## config.mk

```make
export PLATFORM = ihp-sg13g2
export DESIGN_NAME = mono_hit_tx_emu_flat
export DESIGN_NICKNAME = d
export VERILOG_FILES = /design/src/rtl/mono_hit_tx_emu_if.sv /design/src/rtl/mono_hit_tx_emu.sv /design/src/flat_wrapper.sv
export SDC_FILE = /design/constraint.sdc
export NUM_CORES = 1
export LEC_CHECK = 0
export ABC_AREA = 1
export BUFFER_PORTS_ARGS = -buffer_cell sg13g2_buf_2
export CAP_MARGIN = 15
export CORE_ASPECT_RATIO = 1.75
export CORE_MARGIN = 20
export CORE_UTILIZATION = 50
export CTS_CLUSTER_DIAMETER = 200
export DETAILED_ROUTE_END_ITERATION = 8
export GPL_TIMING_DRIVEN = 0
export PLACE_DENSITY = 0.72
export SKIP_CTS_REPAIR_TIMING = 1
export SLEW_MARGIN = 0
export SYNTH_ARGS = -nofsm -noshare
export SYNTH_HDL_FRONTEND = slang
export SYNTH_SLANG_ARGS = --single-unit
export TNS_END_PERCENT = 1
```

## constraint.sdc

```tcl
create_clock -name BUS_CLK -period 1.9 [get_ports BUS_CLK]
set_input_delay 0.38 -clock BUS_CLK [delete_from_list [all_inputs] [get_ports BUS_CLK]]
set_output_delay 0.38 -clock BUS_CLK [all_outputs]
set_load 0.01 [all_outputs]
```

## src/rtl/mono_hit_tx_emu_if.sv

```systemverilog
// Register bus between a host and mono_hit_tx_emu.
interface mono_hit_tx_emu_if #(
    parameter int unsigned ABUSWIDTH = 16
);
    logic [ABUSWIDTH-1:0] BUS_ADD;
    logic [7:0]           BUS_DATA_IN;
    logic [7:0]           BUS_DATA_OUT;
    logic                 BUS_WR;
    logic                 BUS_RD;

    modport master (output BUS_ADD, BUS_DATA_IN, BUS_WR, BUS_RD, input BUS_DATA_OUT);
    modport slave  (input BUS_ADD, BUS_DATA_IN, BUS_WR, BUS_RD, output BUS_DATA_OUT);
endinterface

```

## src/rtl/mono_hit_tx_emu.sv

```systemverilog
// MONOPIX chip-side emulator: buffers injected hits, raises TOKEN and
// answers each READ pulse with one gray-coded 30-bit word on TX_DATA/TX_CLK.
module mono_hit_tx_emu #(
    parameter int unsigned ABUSWIDTH = 16,
    parameter int unsigned DEPTH     = 16,
    parameter int unsigned CLK_DIV   = 4
) (
    input  logic                    BUS_CLK,
    input  logic                    RST,
    mono_hit_tx_emu_if.slave        bus,
    input  logic                    HIT_WR,
    input  logic [29:0]             HIT_DATA,
    input  logic                    TX_READ,
    input  logic                    TX_FREEZE,
    output logic                    TX_TOKEN,
    output logic                    TX_DATA,
    output logic                    TX_CLK
);
    localparam int unsigned AW = $clog2(DEPTH);
    localparam int unsigned PW = AW + 1;
    localparam int unsigned DW = (CLK_DIV > 1) ? $clog2(CLK_DIV) : 1;
    localparam int unsigned WW = 30;
    localparam int unsigned BW = 5;
    localparam logic [7:0]  VERSION = 8'd1;

    typedef enum logic {IDLE, SHIFT} state_t;

    logic           irst;
    logic           en_q, dis_gray_q;
    logic [7:0]     lost_cnt_q, data_out_q, rd_data;
    logic [PW-1:0]  wr_ptr_q, rd_ptr_q, vis_ptr_q, wr_ptr_nxt;
    logic [PW-1:0]  total_fill, vis_fill;
    logic [WW-1:0]  mem_q [DEPTH];
    logic           read_meta_q, read_sync_q, read_sync_dly_q;
    logic           freeze_meta_q, freeze_sync_q;
    logic [DW-1:0]  div_cnt_q;
    logic           tx_clk_q, token_q;
    logic           full, push, pop, read_rise, fall_tick;
    logic [WW-1:0]  hit_word, enc_word;
    state_t         state_q, state_d;
    logic [WW-1:0]  shreg_q, shreg_d;
    logic [BW-1:0]  bit_cnt_q, bit_cnt_d;
    logic           tx_data_q, tx_data_d;
    logic           unused_bits;

    // A write to address 0 acts as a soft reset of the whole block.
    assign irst = RST | (bus.BUS_WR & (bus.BUS_ADD == ABUSWIDTH'(0)));

    assign total_fill = wr_ptr_q - rd_ptr_q;
    assign vis_fill   = vis_ptr_q - rd_ptr_q;
    assign full       = (total_fill == PW'(DEPTH));
    assign push       = HIT_WR & (~full | pop);
    assign wr_ptr_nxt = wr_ptr_q + PW'(push);
    assign read_rise  = read_sync_q & ~read_sync_dly_q;
    assign fall_tick  = en_q & tx_clk_q & (div_cnt_q == DW'(CLK_DIV - 1));

    // Gray-code only the LE/TE timestamps; row/col pass through.
    assign hit_word = mem_q[rd_ptr_q[AW-1:0]];
    assign enc_word = dis_gray_q ? hit_word :
                      {hit_word[29:22] ^ {1'b0, hit_word[29:23]},
                       hit_word[21:14] ^ {1'b0, hit_word[21:15]},
                       hit_word[13:0]};

    assign unused_bits = ^bus.BUS_DATA_IN[7:2];

    // Register read mux.
    always_comb begin
        rd_data = 8'h00;
        case (bus.BUS_ADD)
            ABUSWIDTH'(0): rd_data = VERSION;
            ABUSWIDTH'(2): rd_data = {6'd0, dis_gray_q, en_q};
            ABUSWIDTH'(3): rd_data = lost_cnt_q;
            ABUSWIDTH'(4): rd_data = 8'(vis_fill);
            default:       rd_data = 8'h00;
        endcase
    end

    always_ff @(posedge BUS_CLK) begin
        if (push) mem_q[wr_ptr_q[AW-1:0]] <= HIT_DATA;
    end

    // Control registers, buffer pointers, synchronisers and TX_CLK divider.
    always_ff @(posedge BUS_CLK) begin
        if (irst) begin
            en_q            <= 1'b0;
            dis_gray_q      <= 1'b0;
            lost_cnt_q      <= 8'h00;
            data_out_q      <= 8'h00;
            wr_ptr_q        <= '0;
            rd_ptr_q        <= '0;
            vis_ptr_q       <= '0;
            read_meta_q     <= 1'b0;
            read_sync_q     <= 1'b0;
            read_sync_dly_q <= 1'b0;
            freeze_meta_q   <= 1'b0;
            freeze_sync_q   <= 1'b0;
            div_cnt_q       <= '0;
            tx_clk_q        <= 1'b0;
            token_q         <= 1'b0;
        end else begin
            read_meta_q     <= TX_READ;
            read_sync_q     <= read_meta_q;
            read_sync_dly_q <= read_sync_q;
            freeze_meta_q   <= TX_FREEZE;
            freeze_sync_q   <= freeze_meta_q;
            if (bus.BUS_WR && (bus.BUS_ADD == ABUSWIDTH'(2))) begin
                en_q       <= bus.BUS_DATA_IN[0];
                dis_gray_q <= bus.BUS_DATA_IN[1];
            end
            if (bus.BUS_RD) data_out_q <= rd_data;
            if (HIT_WR && !push && (lost_cnt_q != 8'hFF)) lost_cnt_q <= lost_cnt_q + 8'd1;
            wr_ptr_q <= wr_ptr_nxt;
            rd_ptr_q <= rd_ptr_q + PW'(pop);
            // While frozen, newly written words stay invisible to TOKEN and readout.
            if (!freeze_sync_q) vis_ptr_q <= wr_ptr_nxt;
            if (!en_q) begin
                div_cnt_q <= '0;
                tx_clk_q  <= 1'b0;
            end else if (div_cnt_q == DW'(CLK_DIV - 1)) begin
                div_cnt_q <= '0;
                tx_clk_q  <= ~tx_clk_q;
            end else begin
                div_cnt_q <= div_cnt_q + DW'(1);
            end
            token_q <= en_q & (vis_fill != '0);
        end
    end

    // Readout FSM state register.
    always_ff @(posedge BUS_CLK) begin
        if (irst) begin
            state_q   <= IDLE;
            shreg_q   <= '0;
            bit_cnt_q <= '0;
            tx_data_q <= 1'b0;
        end else begin
            state_q   <= state_d;
            shreg_q   <= shreg_d;
            bit_cnt_q <= bit_cnt_d;
            tx_data_q <= tx_data_d;
        end
    end

    // Readout FSM next state: pop on READ, shift out on TX_CLK falling ticks.
    always_comb begin
        state_d   = state_q;
        shreg_d   = shreg_q;
        bit_cnt_d = bit_cnt_q;
        tx_data_d = tx_data_q;
        pop       = 1'b0;
        case (state_q)
            IDLE: begin
                if (read_rise && en_q && (vis_fill != '0)) begin
                    pop       = 1'b1;
                    shreg_d   = enc_word;
                    tx_data_d = enc_word[WW-1];
                    bit_cnt_d = BW'(WW - 1);
                    state_d   = SHIFT;
                end
            end
            SHIFT: begin
                if (!en_q) begin
                    tx_data_d = 1'b0;
                    state_d   = IDLE;
                end else if (fall_tick) begin
                    if (bit_cnt_q == '0) begin
                        tx_data_d = 1'b0;
                        state_d   = IDLE;
                    end else begin
                        shreg_d   = {shreg_q[WW-2:0], 1'b0};
                        tx_data_d = shreg_q[WW-2];
                        bit_cnt_d = bit_cnt_q - BW'(1);
                    end
                end
            end
            default: state_d = IDLE;
        endcase
    end

    assign bus.BUS_DATA_OUT = data_out_q;
    assign TX_TOKEN         = token_q;
    assign TX_DATA          = tx_data_q;
    assign TX_CLK           = tx_clk_q;

endmodule
```

## src/flat_wrapper.sv

```systemverilog
// flat-port wrapper written by rule: the top's interface ports become plain ports
module mono_hit_tx_emu_flat 
#(
    parameter int unsigned ABUSWIDTH = 16,
    parameter int unsigned DEPTH     = 16,
    parameter int unsigned CLK_DIV   = 4
)
  (BUS_CLK, RST, HIT_WR, HIT_DATA, TX_READ, TX_FREEZE, TX_TOKEN, TX_DATA, TX_CLK, bus_BUS_ADD, bus_BUS_DATA_IN, bus_BUS_WR, bus_BUS_RD, bus_BUS_DATA_OUT);
  mono_hit_tx_emu_if #(.ABUSWIDTH(ABUSWIDTH)) bus_i ();
  input  logic BUS_CLK;
  input  logic RST;
  input  logic HIT_WR;
  input  logic [29:0] HIT_DATA;
  input  logic TX_READ;
  input  logic TX_FREEZE;
  output logic TX_TOKEN;
  output logic TX_DATA;
  output logic TX_CLK;
  input wire logic [$bits(bus_i.BUS_ADD)-1:0] bus_BUS_ADD;
  input wire logic [$bits(bus_i.BUS_DATA_IN)-1:0] bus_BUS_DATA_IN;
  input wire logic [$bits(bus_i.BUS_WR)-1:0] bus_BUS_WR;
  input wire logic [$bits(bus_i.BUS_RD)-1:0] bus_BUS_RD;
  output wire logic [$bits(bus_i.BUS_DATA_OUT)-1:0] bus_BUS_DATA_OUT;
  assign bus_i.BUS_ADD = bus_BUS_ADD;
  assign bus_i.BUS_DATA_IN = bus_BUS_DATA_IN;
  assign bus_i.BUS_WR = bus_BUS_WR;
  assign bus_i.BUS_RD = bus_BUS_RD;
  assign bus_BUS_DATA_OUT = bus_i.BUS_DATA_OUT;
  mono_hit_tx_emu #(.ABUSWIDTH(ABUSWIDTH), .DEPTH(DEPTH), .CLK_DIV(CLK_DIV)) u_core (.BUS_CLK(BUS_CLK), .RST(RST), .bus(bus_i), .HIT_WR(HIT_WR), .HIT_DATA(HIT_DATA), .TX_READ(TX_READ), .TX_FREEZE(TX_FREEZE), .TX_TOKEN(TX_TOKEN), .TX_DATA(TX_DATA), .TX_CLK(TX_CLK));
endmodule
```

==> impl_metrics.toml, run 1 <==
[status]
failed_checks = "max-fanout violations, negative setup slack"
status = "finished, violations left"

[grt]
grt_pass1_vias = 24561
grt_remaining_overflow = 0
antenna_found_initial = 1
grt_max_degree = 17
grtUsageTotal_pct = 15.6
grt_pass1_wl_um = 215000

[synthesis]
yosys_warnings = 1
synth_flop_cell = "dfrbpq_1"
avgSynthCellArea_um2 = 16.1
synth_mux_area_share_pct = 0.143
yosys.cell_count.top_type = "o21ai_1"
synth.area.top_cells = "dfrbpq_1, o21ai_1, nand2_1, nand3_1, a21oi_1"
synth-simple-area-share_pct = 19.1
synth_top_cell_area_share_pct = 53.9
synth_comb_area_leader = "simple AND/OR/NAND/NOR gates"
syn_inst = 3146
synthXorXnorAreaFrac_pct = 0.687
yosysTopAreaCell = "dfrbpq_1"
ys_seq_elements = 558
synth-seq-area-share_pct = 53.9
synth_common_cells = "o21ai_1, dfrbpq_1, nand2_1"
syn_area_um2 = 50700
ys_types = 34
synth_compound_area_share_pct = 16.5

[sta]
hold_ws_ns = 0.208
setup_violations = 36
rsz0062_at_grt = "yes"
slew-limit-headroom_pct = 84.0
fmax_mhz = 496
fin_ws_ns = -0.118
finalMaxSlewViolations = 0
period_share_pct = 106
drv_fanout = 1
worst_slew_pin_slew_ns = 0.400
tns_ns = -0.889
fin_crit_ns = 2.02
skew_ns = 0.00965
hold_viol_final = 0

[worst_setup_path]
cp.arrival_ns = 2.22
startpoint = "u_core.rd_ptr_q[2]"
cp_max_fo = 8
cp_top_family = "compound AO/OA/AOI/OAI gates"
path_class = "reg2reg"
critPathBufInv = 7
rr_startpoint = "u_core.rd_ptr_q[2]"
startpoint_type = "flop"
cpPeakStageDelay_ns = 0.30
cp_slowest_cell = "o21ai_1"
crit_path_cell_trace = "buf_2, buf_8, buf_4, buf_4, buf_8, buf_4, buf_8, a21oi_1, a22oi_1, o21ai_1, o21ai_1, and2_1, a21oi_1, a21oi_1"
end_kind = "flop"
cp.required_ns = 2.10

[floorplan]
core-area_um2 = 100000
initial_core_util_pct = 50.7
ioPinCount = 72
tapCellCount = 0
die_area_um2 = 129000
num_rows = 110
die_x_um = 281
die_height_um = 461

[worst_hold_path]
holdCritStartpoint = "TX_READ"
hold_class = "in2reg"

[clock_network]
clk_pin_slew_ns = 0.02
h-tree-depth = 4
cts.sinks = 558
cts_tree = "built"
root_buffer = "buf_16"
cts_buffers = 87
cts_max_path_buffers = 3
insertion_delay_ns = 0.33

[cells_and_area]
fin_nets = 4182
drive_gt1_share_pct = 16.4
instances_no_fill = 4130
final_util_pct = 65.7
finalInstanceArea_um2 = 65700
areaGrowthSynthToFinish_pct = 29.7
antennaDiodeCount = 0

[drt]
drt-initial-drc-count = 3098
drt-metal2-wl_um = 72100
wl_metal4_um = 34600
routedWlPerCell_um = 38.9
via_per_inst = 6.61
drt-total-wl_um = 160000
drtAntennaViolNets = 0
vias = 27302
routed-wl-metal3_um = 53400
dr.pass1.iters = 5
route.detailed.drc = 0

[pwr]
power_mw = 31.5
peakVddDrop_mv = 28.7
power.leakage_nw = 2650
power_per_cell_area_nw_per_um2 = 479

[placement]
portBuffers = 64
place_congestion = 0.506
pre_cts_ws_ns = -1.33
placed_area_um2 = 57100
dp_cells = 4015
dp_hpwl_um = 125000

[flow_run]
drv_cap = 0
## layout make-up
class | instances | area (um2)
fill | 4792 | 34300
sequential | 558 | 27300
multi-input combinational | 2119 | 18700
timing repair buffer | 331 | 5560
buffer | 276 | 4620
clock buffer | 97 | 4400
tie | 558 | 4050
inverter | 190 | 1060
clock inverter | 1 | 7.26
## metal layers
metal	global-route usage [%]	share of wire, %	vias to the layer above
Metal5	0	0.27	-
Metal4	8.09	22	100
Metal3	18.6	33	2292
Metal2	38.2	45	12589
Metal1	-	-	12321
## flip-flops by register name (all words and copies together) (netlist names)
signal	flops
u_core.mem_q	480
u_core.shreg_q	29
u_core.bus.BUS_DATA_OUT	8
u_core.lost_cnt_q	8
u_core.bit_cnt_q	5
u_core.rd_ptr_q	5
u_core.vis_ptr_q	5
u_core.wr_ptr_q	5
u_core.div_cnt_q	2
u_core.TX_CLK	1
u_core.TX_DATA	1
u_core.TX_TOKEN	1
u_core.dis_gray_q	1
u_core.en_q	1
u_core.freeze_meta_q	1
u_core.freeze_sync_q	1
u_core.read_meta_q	1
u_core.read_sync_dly_q	1
u_core.read_sync_q	1
u_core.state_q	1
## path summary, 6_finish.rpt
kind,endpoint,slack (ns),cells after the start
min reg2reg,u_core.read_sync_q,0.26,1
max reg2reg,u_core.shreg_q[2],-0.12,14
max,u_core.shreg_q[2],-0.12,14
min,u_core.read_meta_q,0.21,2
## report_power, final
group | total (mW) | switching (mW) | internal (mW)
sequential | 17.9 | 0.486 | 17.4
combinational | 2.40 | 1.44 | 0.956
clock | 11.2 | 3.81 | 7.41
## cells in the final DEF, fill, tap and decap left out, types with 6 or more instances in the layout
cell      instances
nand2_1         522
nor3_1           22
buf_1           145
nand2b_1        178
buf_2           157
nor2_1           70
a22oi_1          14
a21oi_2          15
tiehi           558
inv_1           185
and2_1            6
dfrbpq_1        557
nand2_2          82
buf_4           107
buf_8           130
xnor2_1          14
a21oi_1         203
xor2_1           10
o21ai_1         676
nand3_1         260
buf_16          165
nor2b_1          13
## logic make-up (layout without fill, tap and decap cells)
logic type	count (synthesis)	after routing
xor gates and xnor gates	24	24
other	1	558
and+or+nand+nor	1177	1177
muxes	4	4
DFF	558	558
AOI/OAI and AO/OA	914	914
buffers and inverters	468	895
Note: power is estimated with default switching activity, not from simulation.
==> run 2, diff against run 1 <==
--- a/config.mk
+++ b/config.mk
@@ -5,7 +5,6 @@
 export SDC_FILE = /design/constraint.sdc
 export NUM_CORES = 1
 export LEC_CHECK = 0
-export ABC_AREA = 1
 export BUFFER_PORTS_ARGS = -buffer_cell sg13g2_buf_2
 export CAP_MARGIN = 15
 export CORE_ASPECT_RATIO = 1.75
@@ -13,6 +12,7 @@
 export CORE_UTILIZATION = 50
 export CTS_CLUSTER_DIAMETER = 200
 export DETAILED_ROUTE_END_ITERATION = 8
+export GPL_ROUTABILITY_DRIVEN = 0
 export GPL_TIMING_DRIVEN = 0
 export PLACE_DENSITY = 0.72
 export SKIP_CTS_REPAIR_TIMING = 1
==> constraint.sdc (replaced) <==
create_clock -name BUS_CLK -period 2.1 [get_ports BUS_CLK]
set_input_delay 0.42 -clock BUS_CLK [delete_from_list [all_inputs] [get_ports BUS_CLK]]
set_output_delay 0.42 -clock BUS_CLK [all_outputs]
set_load 0.01 [all_outputs]
==> impl_metrics.toml, run 2 <==
[clock_network]
cts_max_path_buffers = 3
cts_tree = "built"
clk_pin_slew_ns = 0.02
h-tree-depth = 4
cts.sinks = 558
cts_buffers = 87
insertion_delay_ns = 0.34
root_buffer = "buf_16"

[drt]
dr.pass1.iters = 5
drt-total-wl_um = 114000
wl_metal4_um = 6910
via_per_inst = 6.56
drt-initial-drc-count = 1393
routed-wl-metal3_um = 41300
routedWlPerCell_um = 40.3
drtAntennaViolNets = 0
drt-metal2-wl_um = 65700
vias = 18535
route.detailed.drc = 0

[grt]
grt_use_metal4_pct = 1.24
antenna_found_initial = 0
busiest_layer = "Metal2"
grtUsageTotal_pct = 11.4
grt_pass1_vias = 18638
globalRoutemetal2Util_pct = 31.0
grt_pass1_wl_um = 162000
grt_util_metal3_pct = 14.9
grt_remaining_overflow = 0
grt_max_degree = 17

[pwr]
sw_frac_of_total_pct = 16.5
clkPwrFrac_pct = 35.2
power_per_cell_area_nw_per_um2 = 461
power_mw = 28.6
combPwrFrac_pct = 7.7
p_sw_mw = 4.71
seq_power_share_pct = 57.1
power.leakage_nw = 2900
peakVddDrop_mv = 7.59
p_int_mw = 23.9

[worst_hold_path]
hold_class = "in2reg"
min_to = "u_core.freeze_meta_q"
holdCritStartpoint = "TX_FREEZE"
hold_depth = 2

[status]
failed_checks = "max-fanout violations"
status = "finished, violations left"

[synthesis]
synth_common_cells = "dfrbpq_1, mux2_1, mux4_1"
synth_flop_cell = "dfrbpq_1"
syn_inst = 1972
syn_area_um2 = 50700
ys_seq_elements = 558
synth_top_cell_area_share_pct = 53.9
synth.area.top_cells = "dfrbpq_1, mux2_1, mux4_1, buf_16, buf_1"
ys_types = 38
yosys_warnings = 1
yosysTopAreaCell = "dfrbpq_1"
synth-seq-area-share_pct = 53.9
avgSynthCellArea_um2 = 25.7
yosys.cell_count.top_type = "dfrbpq_1"

[worst_setup_path]
crit_top_cell = "buf_8"
cp_max_fo = 8
cp_slowest_cell = "dfrbpq_1"
startpoint = "u_core.rd_ptr_q[2]"
rr_startpoint = "u_core.rd_ptr_q[2]"
end_kind = "flop"
timing.rr.end = "u_core.mem_q[2][6]"
startpoint_type = "flop"
reg2reg_setup_slack_ns = 0.05
crit_path_cell_trace = "buf_8, buf_8, nand2b_1, a21oi_1, a22oi_1, or3_1, buf_4, a21o_1, buf_8, buf_16, buf_4, nor4_2, buf_8, buf_16, buf_8, mux2_1"
cp.required_ns = 2.30
path_class = "reg2reg"
ff2ff_path_depth = 16
cpPeakStageDelay_ns = 0.18
cp.arrival_ns = 2.26

[placement]
dp_hpwl_um = 88100
dp_cells = 2723
portBuffers = 32

[floorplan]
tapCellCount = 0
die_height_um = 461
num_rows = 110
initial_core_util_pct = 50.7
die_x_um = 281
die_area_um2 = 129000
core-area_um2 = 100000
ioPinCount = 72

[cells_and_area]
final_cell_mix = "dfrbpq_1, tiehi, mux2_1"
fin_nets = 2877
areaGrowthSynthToFinish_pct = 22.2
final_util_pct = 62.0
fill_cells = 4614
largest_reg_flops = 480
instances_no_fill = 2825
drive_gt1_share_pct = 13.8
antennaDiodeCount = 0

[sta]
slew-limit-headroom_pct = 84.0
skew_ns = 0.0157
hold_ws_ns = 0.243
drv_fanout = 1
setup_violations = 0
finalMaxSlewViolations = 0
hold_viol_final = 0
worst_slew_pin_slew_ns = 0.401
fin_crit_ns = 2.05
period_share_pct = 97.7
rsz0062_at_grt = "yes"
fmax_mhz = 487

[flow_run]
drv_cap = 0
==> run 2: power groups by stage <==
stage / Combinational (mW) / Sequential, mW / Clock (mW)
after floorplan: 1.68 / 16.2 / 0
after global placement: 2.03 / 16.3 / 0
after detailed placement: 2.13 / 16.4 / 0
after CTS: 2.15 / 16.3 / 10.1
after global routing: 2.37 / 16.4 / 10.4
final: 2.21 / 16.3 / 10.1
==> run 2: worst max-delay path by stage <==
| stage | endpoint | slack (ns) | depth (start not counted) |
|---|---|---|---|
| after CTS | u_core.shreg_q[13] | -1.55 | 14 |
| final | u_core.mem_q[2][6] | 0.05 | 16 |
| after global routing | u_core.mem_q[2][29] | -0.04 | 16 |
| after floorplan | u_core.mem_q[3][0] | 0.44 | 13 |
| after detailed placement | u_core.shreg_q[13] | -1.53 | 14 |
| after global placement | u_core.shreg_q[12] | -0.14 | 10 |
==> run 2: per-stage QoR <==
| step | TNS [ns] | cell area [um2] | setup WS [ns] |
|---|---|---|---|
| finish | 0 | 62000 | 0.0485 |
| global route | -0.386 | 62000 | -0.0405 |
| CTS | -249.82 | 60600 | -1.55 |
| detailed placement | -245.50 | 56200 | -1.53 |
| global placement | -0.518 | 55000 | -0.137 |
| floorplan | 0 | 54700 | 0.445 |
==> run 2: metal layers <==
metal	vias to the layer above	share of wire, %
Metal5	-	0.050
Metal4	9	6.1
Metal2	8865	58
Metal3	734	36
Metal1	8927	-
==> run 2: layout make-up <==
| type | count | area [um2] | share of cell area, % |
|---|---|---|---|
| Sequential cell | 558 | 27300 | 44.1 |
| Multi-Input combinational cell | 1147 | 19500 | 31.4 |
| Clock buffer | 97 | 4400 | 7.10 |
| Tie cell | 558 | 4050 | 6.54 |
| Buffer | 247 | 3970 | 6.41 |
| Timing Repair Buffer | 198 | 2600 | 4.20 |
| Inverter | 19 | 109 | 0.176 |
| Clock inverter | 1 | 7.26 | 0.0117 |
==> run 2: kinds of logic (layout without fill, tap and decap cells) <==
kind of cell | Yosys count | after routing | share of synthesized area (%)
compound gates | 155 | 155 | 3.32
mux | 665 | 665 | 28.6
buf+inv | 266 | 562 | 7.75
other cells | 1 | 558 | 0.0143
xor+xnor | 23 | 23 | 0.659
flops | 558 | 558 | 53.9
simple gates | 304 | 304 | 5.73
==> run 2: worst max-delay path, delay by kind of cell (launching register included) <==
| kind | cells | cell delay (ns) |
|---|---|---|
| AOI/OAI and AO/OA | 3 | 0.29 |
| buffers and inverters | 9 | 0.84 |
| DFF | 1 | 0.18 |
| muxes | 1 | 0.17 |
| and+or+nand+nor | 3 | 0.42 |
==> run 3, diff against run 2 <==
==> constraint.sdc (replaced) <==
create_clock -name BUS_CLK -period 2.2 [get_ports BUS_CLK]
set_input_delay 0.44 -clock BUS_CLK [delete_from_list [all_inputs] [get_ports BUS_CLK]]
set_output_delay 0.44 -clock BUS_CLK [all_outputs]
set_load 0.01 [all_outputs]
==> impl_metrics.toml, run 3 (synthesis gave the netlist of run 2 again) <==
[status]
status = "finished, violations left"
failed_checks = "max-fanout violations"

[floorplan]
die_height_um = 461
die_area_um2 = 129000
tapCellCount = 0
num_rows = 110
ioPinCount = 72
core-area_um2 = 100000
initial_core_util_pct = 50.7
die_x_um = 281

[cells_and_area]
antennaDiodeCount = 0
fin_nets = 2873
fill_cells = 4644
drive_gt1_share_pct = 13.6
instances_no_fill = 2821
final_cell_mix = "dfrbpq_1, tiehi, mux2_1"
largest_reg_flops = 480
finalInstanceArea_um2 = 61700
areaGrowthSynthToFinish_pct = 21.6

[pwr]
combPwrFrac_pct = 7.7
p_sw_mw = 4.49
seq_power_share_pct = 57.1
sw_frac_of_total_pct = 16.4
power.leakage_nw = 2900
p_int_mw = 22.8
power_per_cell_area_nw_per_um2 = 442
clkPwrFrac_pct = 35.2
peakVddDrop_mv = 7.28

[placement]
pre_cts_ws_ns = -1.43
placed_area_um2 = 56200
portBuffers = 32
dp_cells = 2723
dp_hpwl_um = 88100

[grt]
grt_pass1_vias = 18638
grt_pass1_wl_um = 162000
antenna_found_initial = 0
grt_remaining_overflow = 0
grt_max_degree = 17
grtUsageTotal_pct = 11.4

[sta]
slew-limit-headroom_pct = 77.2
finalMaxSlewViolations = 0
fin_ws_ns = 0.0570
drv_fanout = 1
hold_ws_ns = 0.251
fmax_mhz = 467
skew_ns = 0.0138
setup_violations = 0
hold_viol_final = 0
period_share_pct = 97.4
rsz0062_at_grt = "yes"
fin_crit_ns = 2.14
worst_slew_pin_slew_ns = 0.571

[worst_setup_path]
startpoint_type = "flop"
path_class = "reg2reg"
cp.arrival_ns = 2.36
cp.required_ns = 2.41
crit_top_cell = "buf_8"
rr_startpoint = "u_core.rd_ptr_q[2]"
ff2ff_path_depth = 15
cp_slowest_cell = "mux2_1"
crit_path_cell_trace = "buf_8, buf_4, nand2b_1, a21o_2, nor4_2, or3_1, buf_4, a21o_1, buf_8, buf_16, nor4_2, buf_8, buf_16, buf_2, mux2_1"
cp_max_fo = 8
end_kind = "flop"
timing.rr.end = "u_core.mem_q[8][27]"
reg2reg_setup_slack_ns = 0.06
cpPeakStageDelay_ns = 0.21

[drt]
via_per_inst = 6.55
vias = 18468
route.detailed.drc = 0
drt-initial-drc-count = 1377
dr.pass1.iters = 7
drtAntennaViolNets = 0
drt-total-wl_um = 114000
routedWlPerCell_um = 40.4

[clock_network]
clk_pin_slew_ns = 0.02
cts_buffers = 87
cts_max_path_buffers = 3
cts_tree = "built"
insertion_delay_ns = 0.34
cts.sinks = 558
root_buffer = "buf_16"
h-tree-depth = 4

[worst_hold_path]
hold_depth = 1
holdCritStartpoint = "u_core.read_meta_q"
hold_class = "reg2reg"
min_to = "u_core.read_sync_q"

[flow_run]
drv_cap = 0
run 3: layout make-up:
| class | count | area (um2) | area share (%) |
|---|---|---|---|
| sequential | 558 | 27300 | 44.3 |
| multi-input combinational | 1147 | 19500 | 31.6 |
| clock buffer | 97 | 4400 | 7.14 |
| tie | 558 | 4050 | 6.57 |
| buffer | 247 | 3930 | 6.37 |
| timing repair buffer | 194 | 2370 | 3.85 |
| inverter | 19 | 109 | 0.177 |
| clock inverter | 1 | 7.26 | 0.0118 |
run 3: critical path, delay by kind of cell (launching register included):
family,cells,cell delay [ns]
AOI/OAI and AO/OA,2,0.25
buffers and inverters,8,0.89
DFF,1,0.19
muxes,1,0.21
and+or+nand+nor,4,0.44
run 3: stage by stage:
stage | total power [mW] | setup TNS [ns] | util (%)
after floorplan | 17.1 | 0 | -
after global placement | 17.5 | -0.0582 | 55.0
after detailed placement | 17.7 | -195.16 | 56.2
after CTS | 27.2 | -200.61 | 60.6
after global routing | 27.9 | -0.0301 | 61.7
final | 27.3 | 0 | 61.7
run 3: routing by layer:
metal | track usage [%] | vias to the layer above | wire, um | share of wire, %
Metal4 | 1.24 | 7 | 6480 | 5.7
Metal2 | 31.0 | 8853 | 66100 | 58
Metal3 | 14.9 | 683 | 41300 | 36
Metal5 | 0 | - | 14 | 0.012
Metal1 | - | 8925 | - | -
run 3: worst max path at each step:
stage / start / end / slack, ns / depth (start not counted)
final: u_core.rd_ptr_q[2] / u_core.mem_q[8][27] / 0.06 / 15
after global routing: u_core.rd_ptr_q[2] / u_core.shreg_q[14] / -0.03 / 11
after CTS: u_core.rd_ptr_q[2] / u_core.shreg_q[13] / -1.45 / 14
after detailed placement: u_core.rd_ptr_q[2] / u_core.shreg_q[13] / -1.43 / 14
after global placement: u_core.rd_ptr_q[1] / u_core.shreg_q[12] / -0.04 / 10
after floorplan: u_core.rd_ptr_q[1] / u_core.mem_q[3][0] / 0.54 / 13
run 3: power by group through the flow:
stage,registers (mW),logic [mW],clock network (mW)
detailed placement,15.7,2.03,0
global route,15.6,2.25,9.96
finish,15.6,2.10,9.60
floorplan,15.5,1.61,0
CTS,15.6,2.05,9.60
global placement,15.6,1.94,0
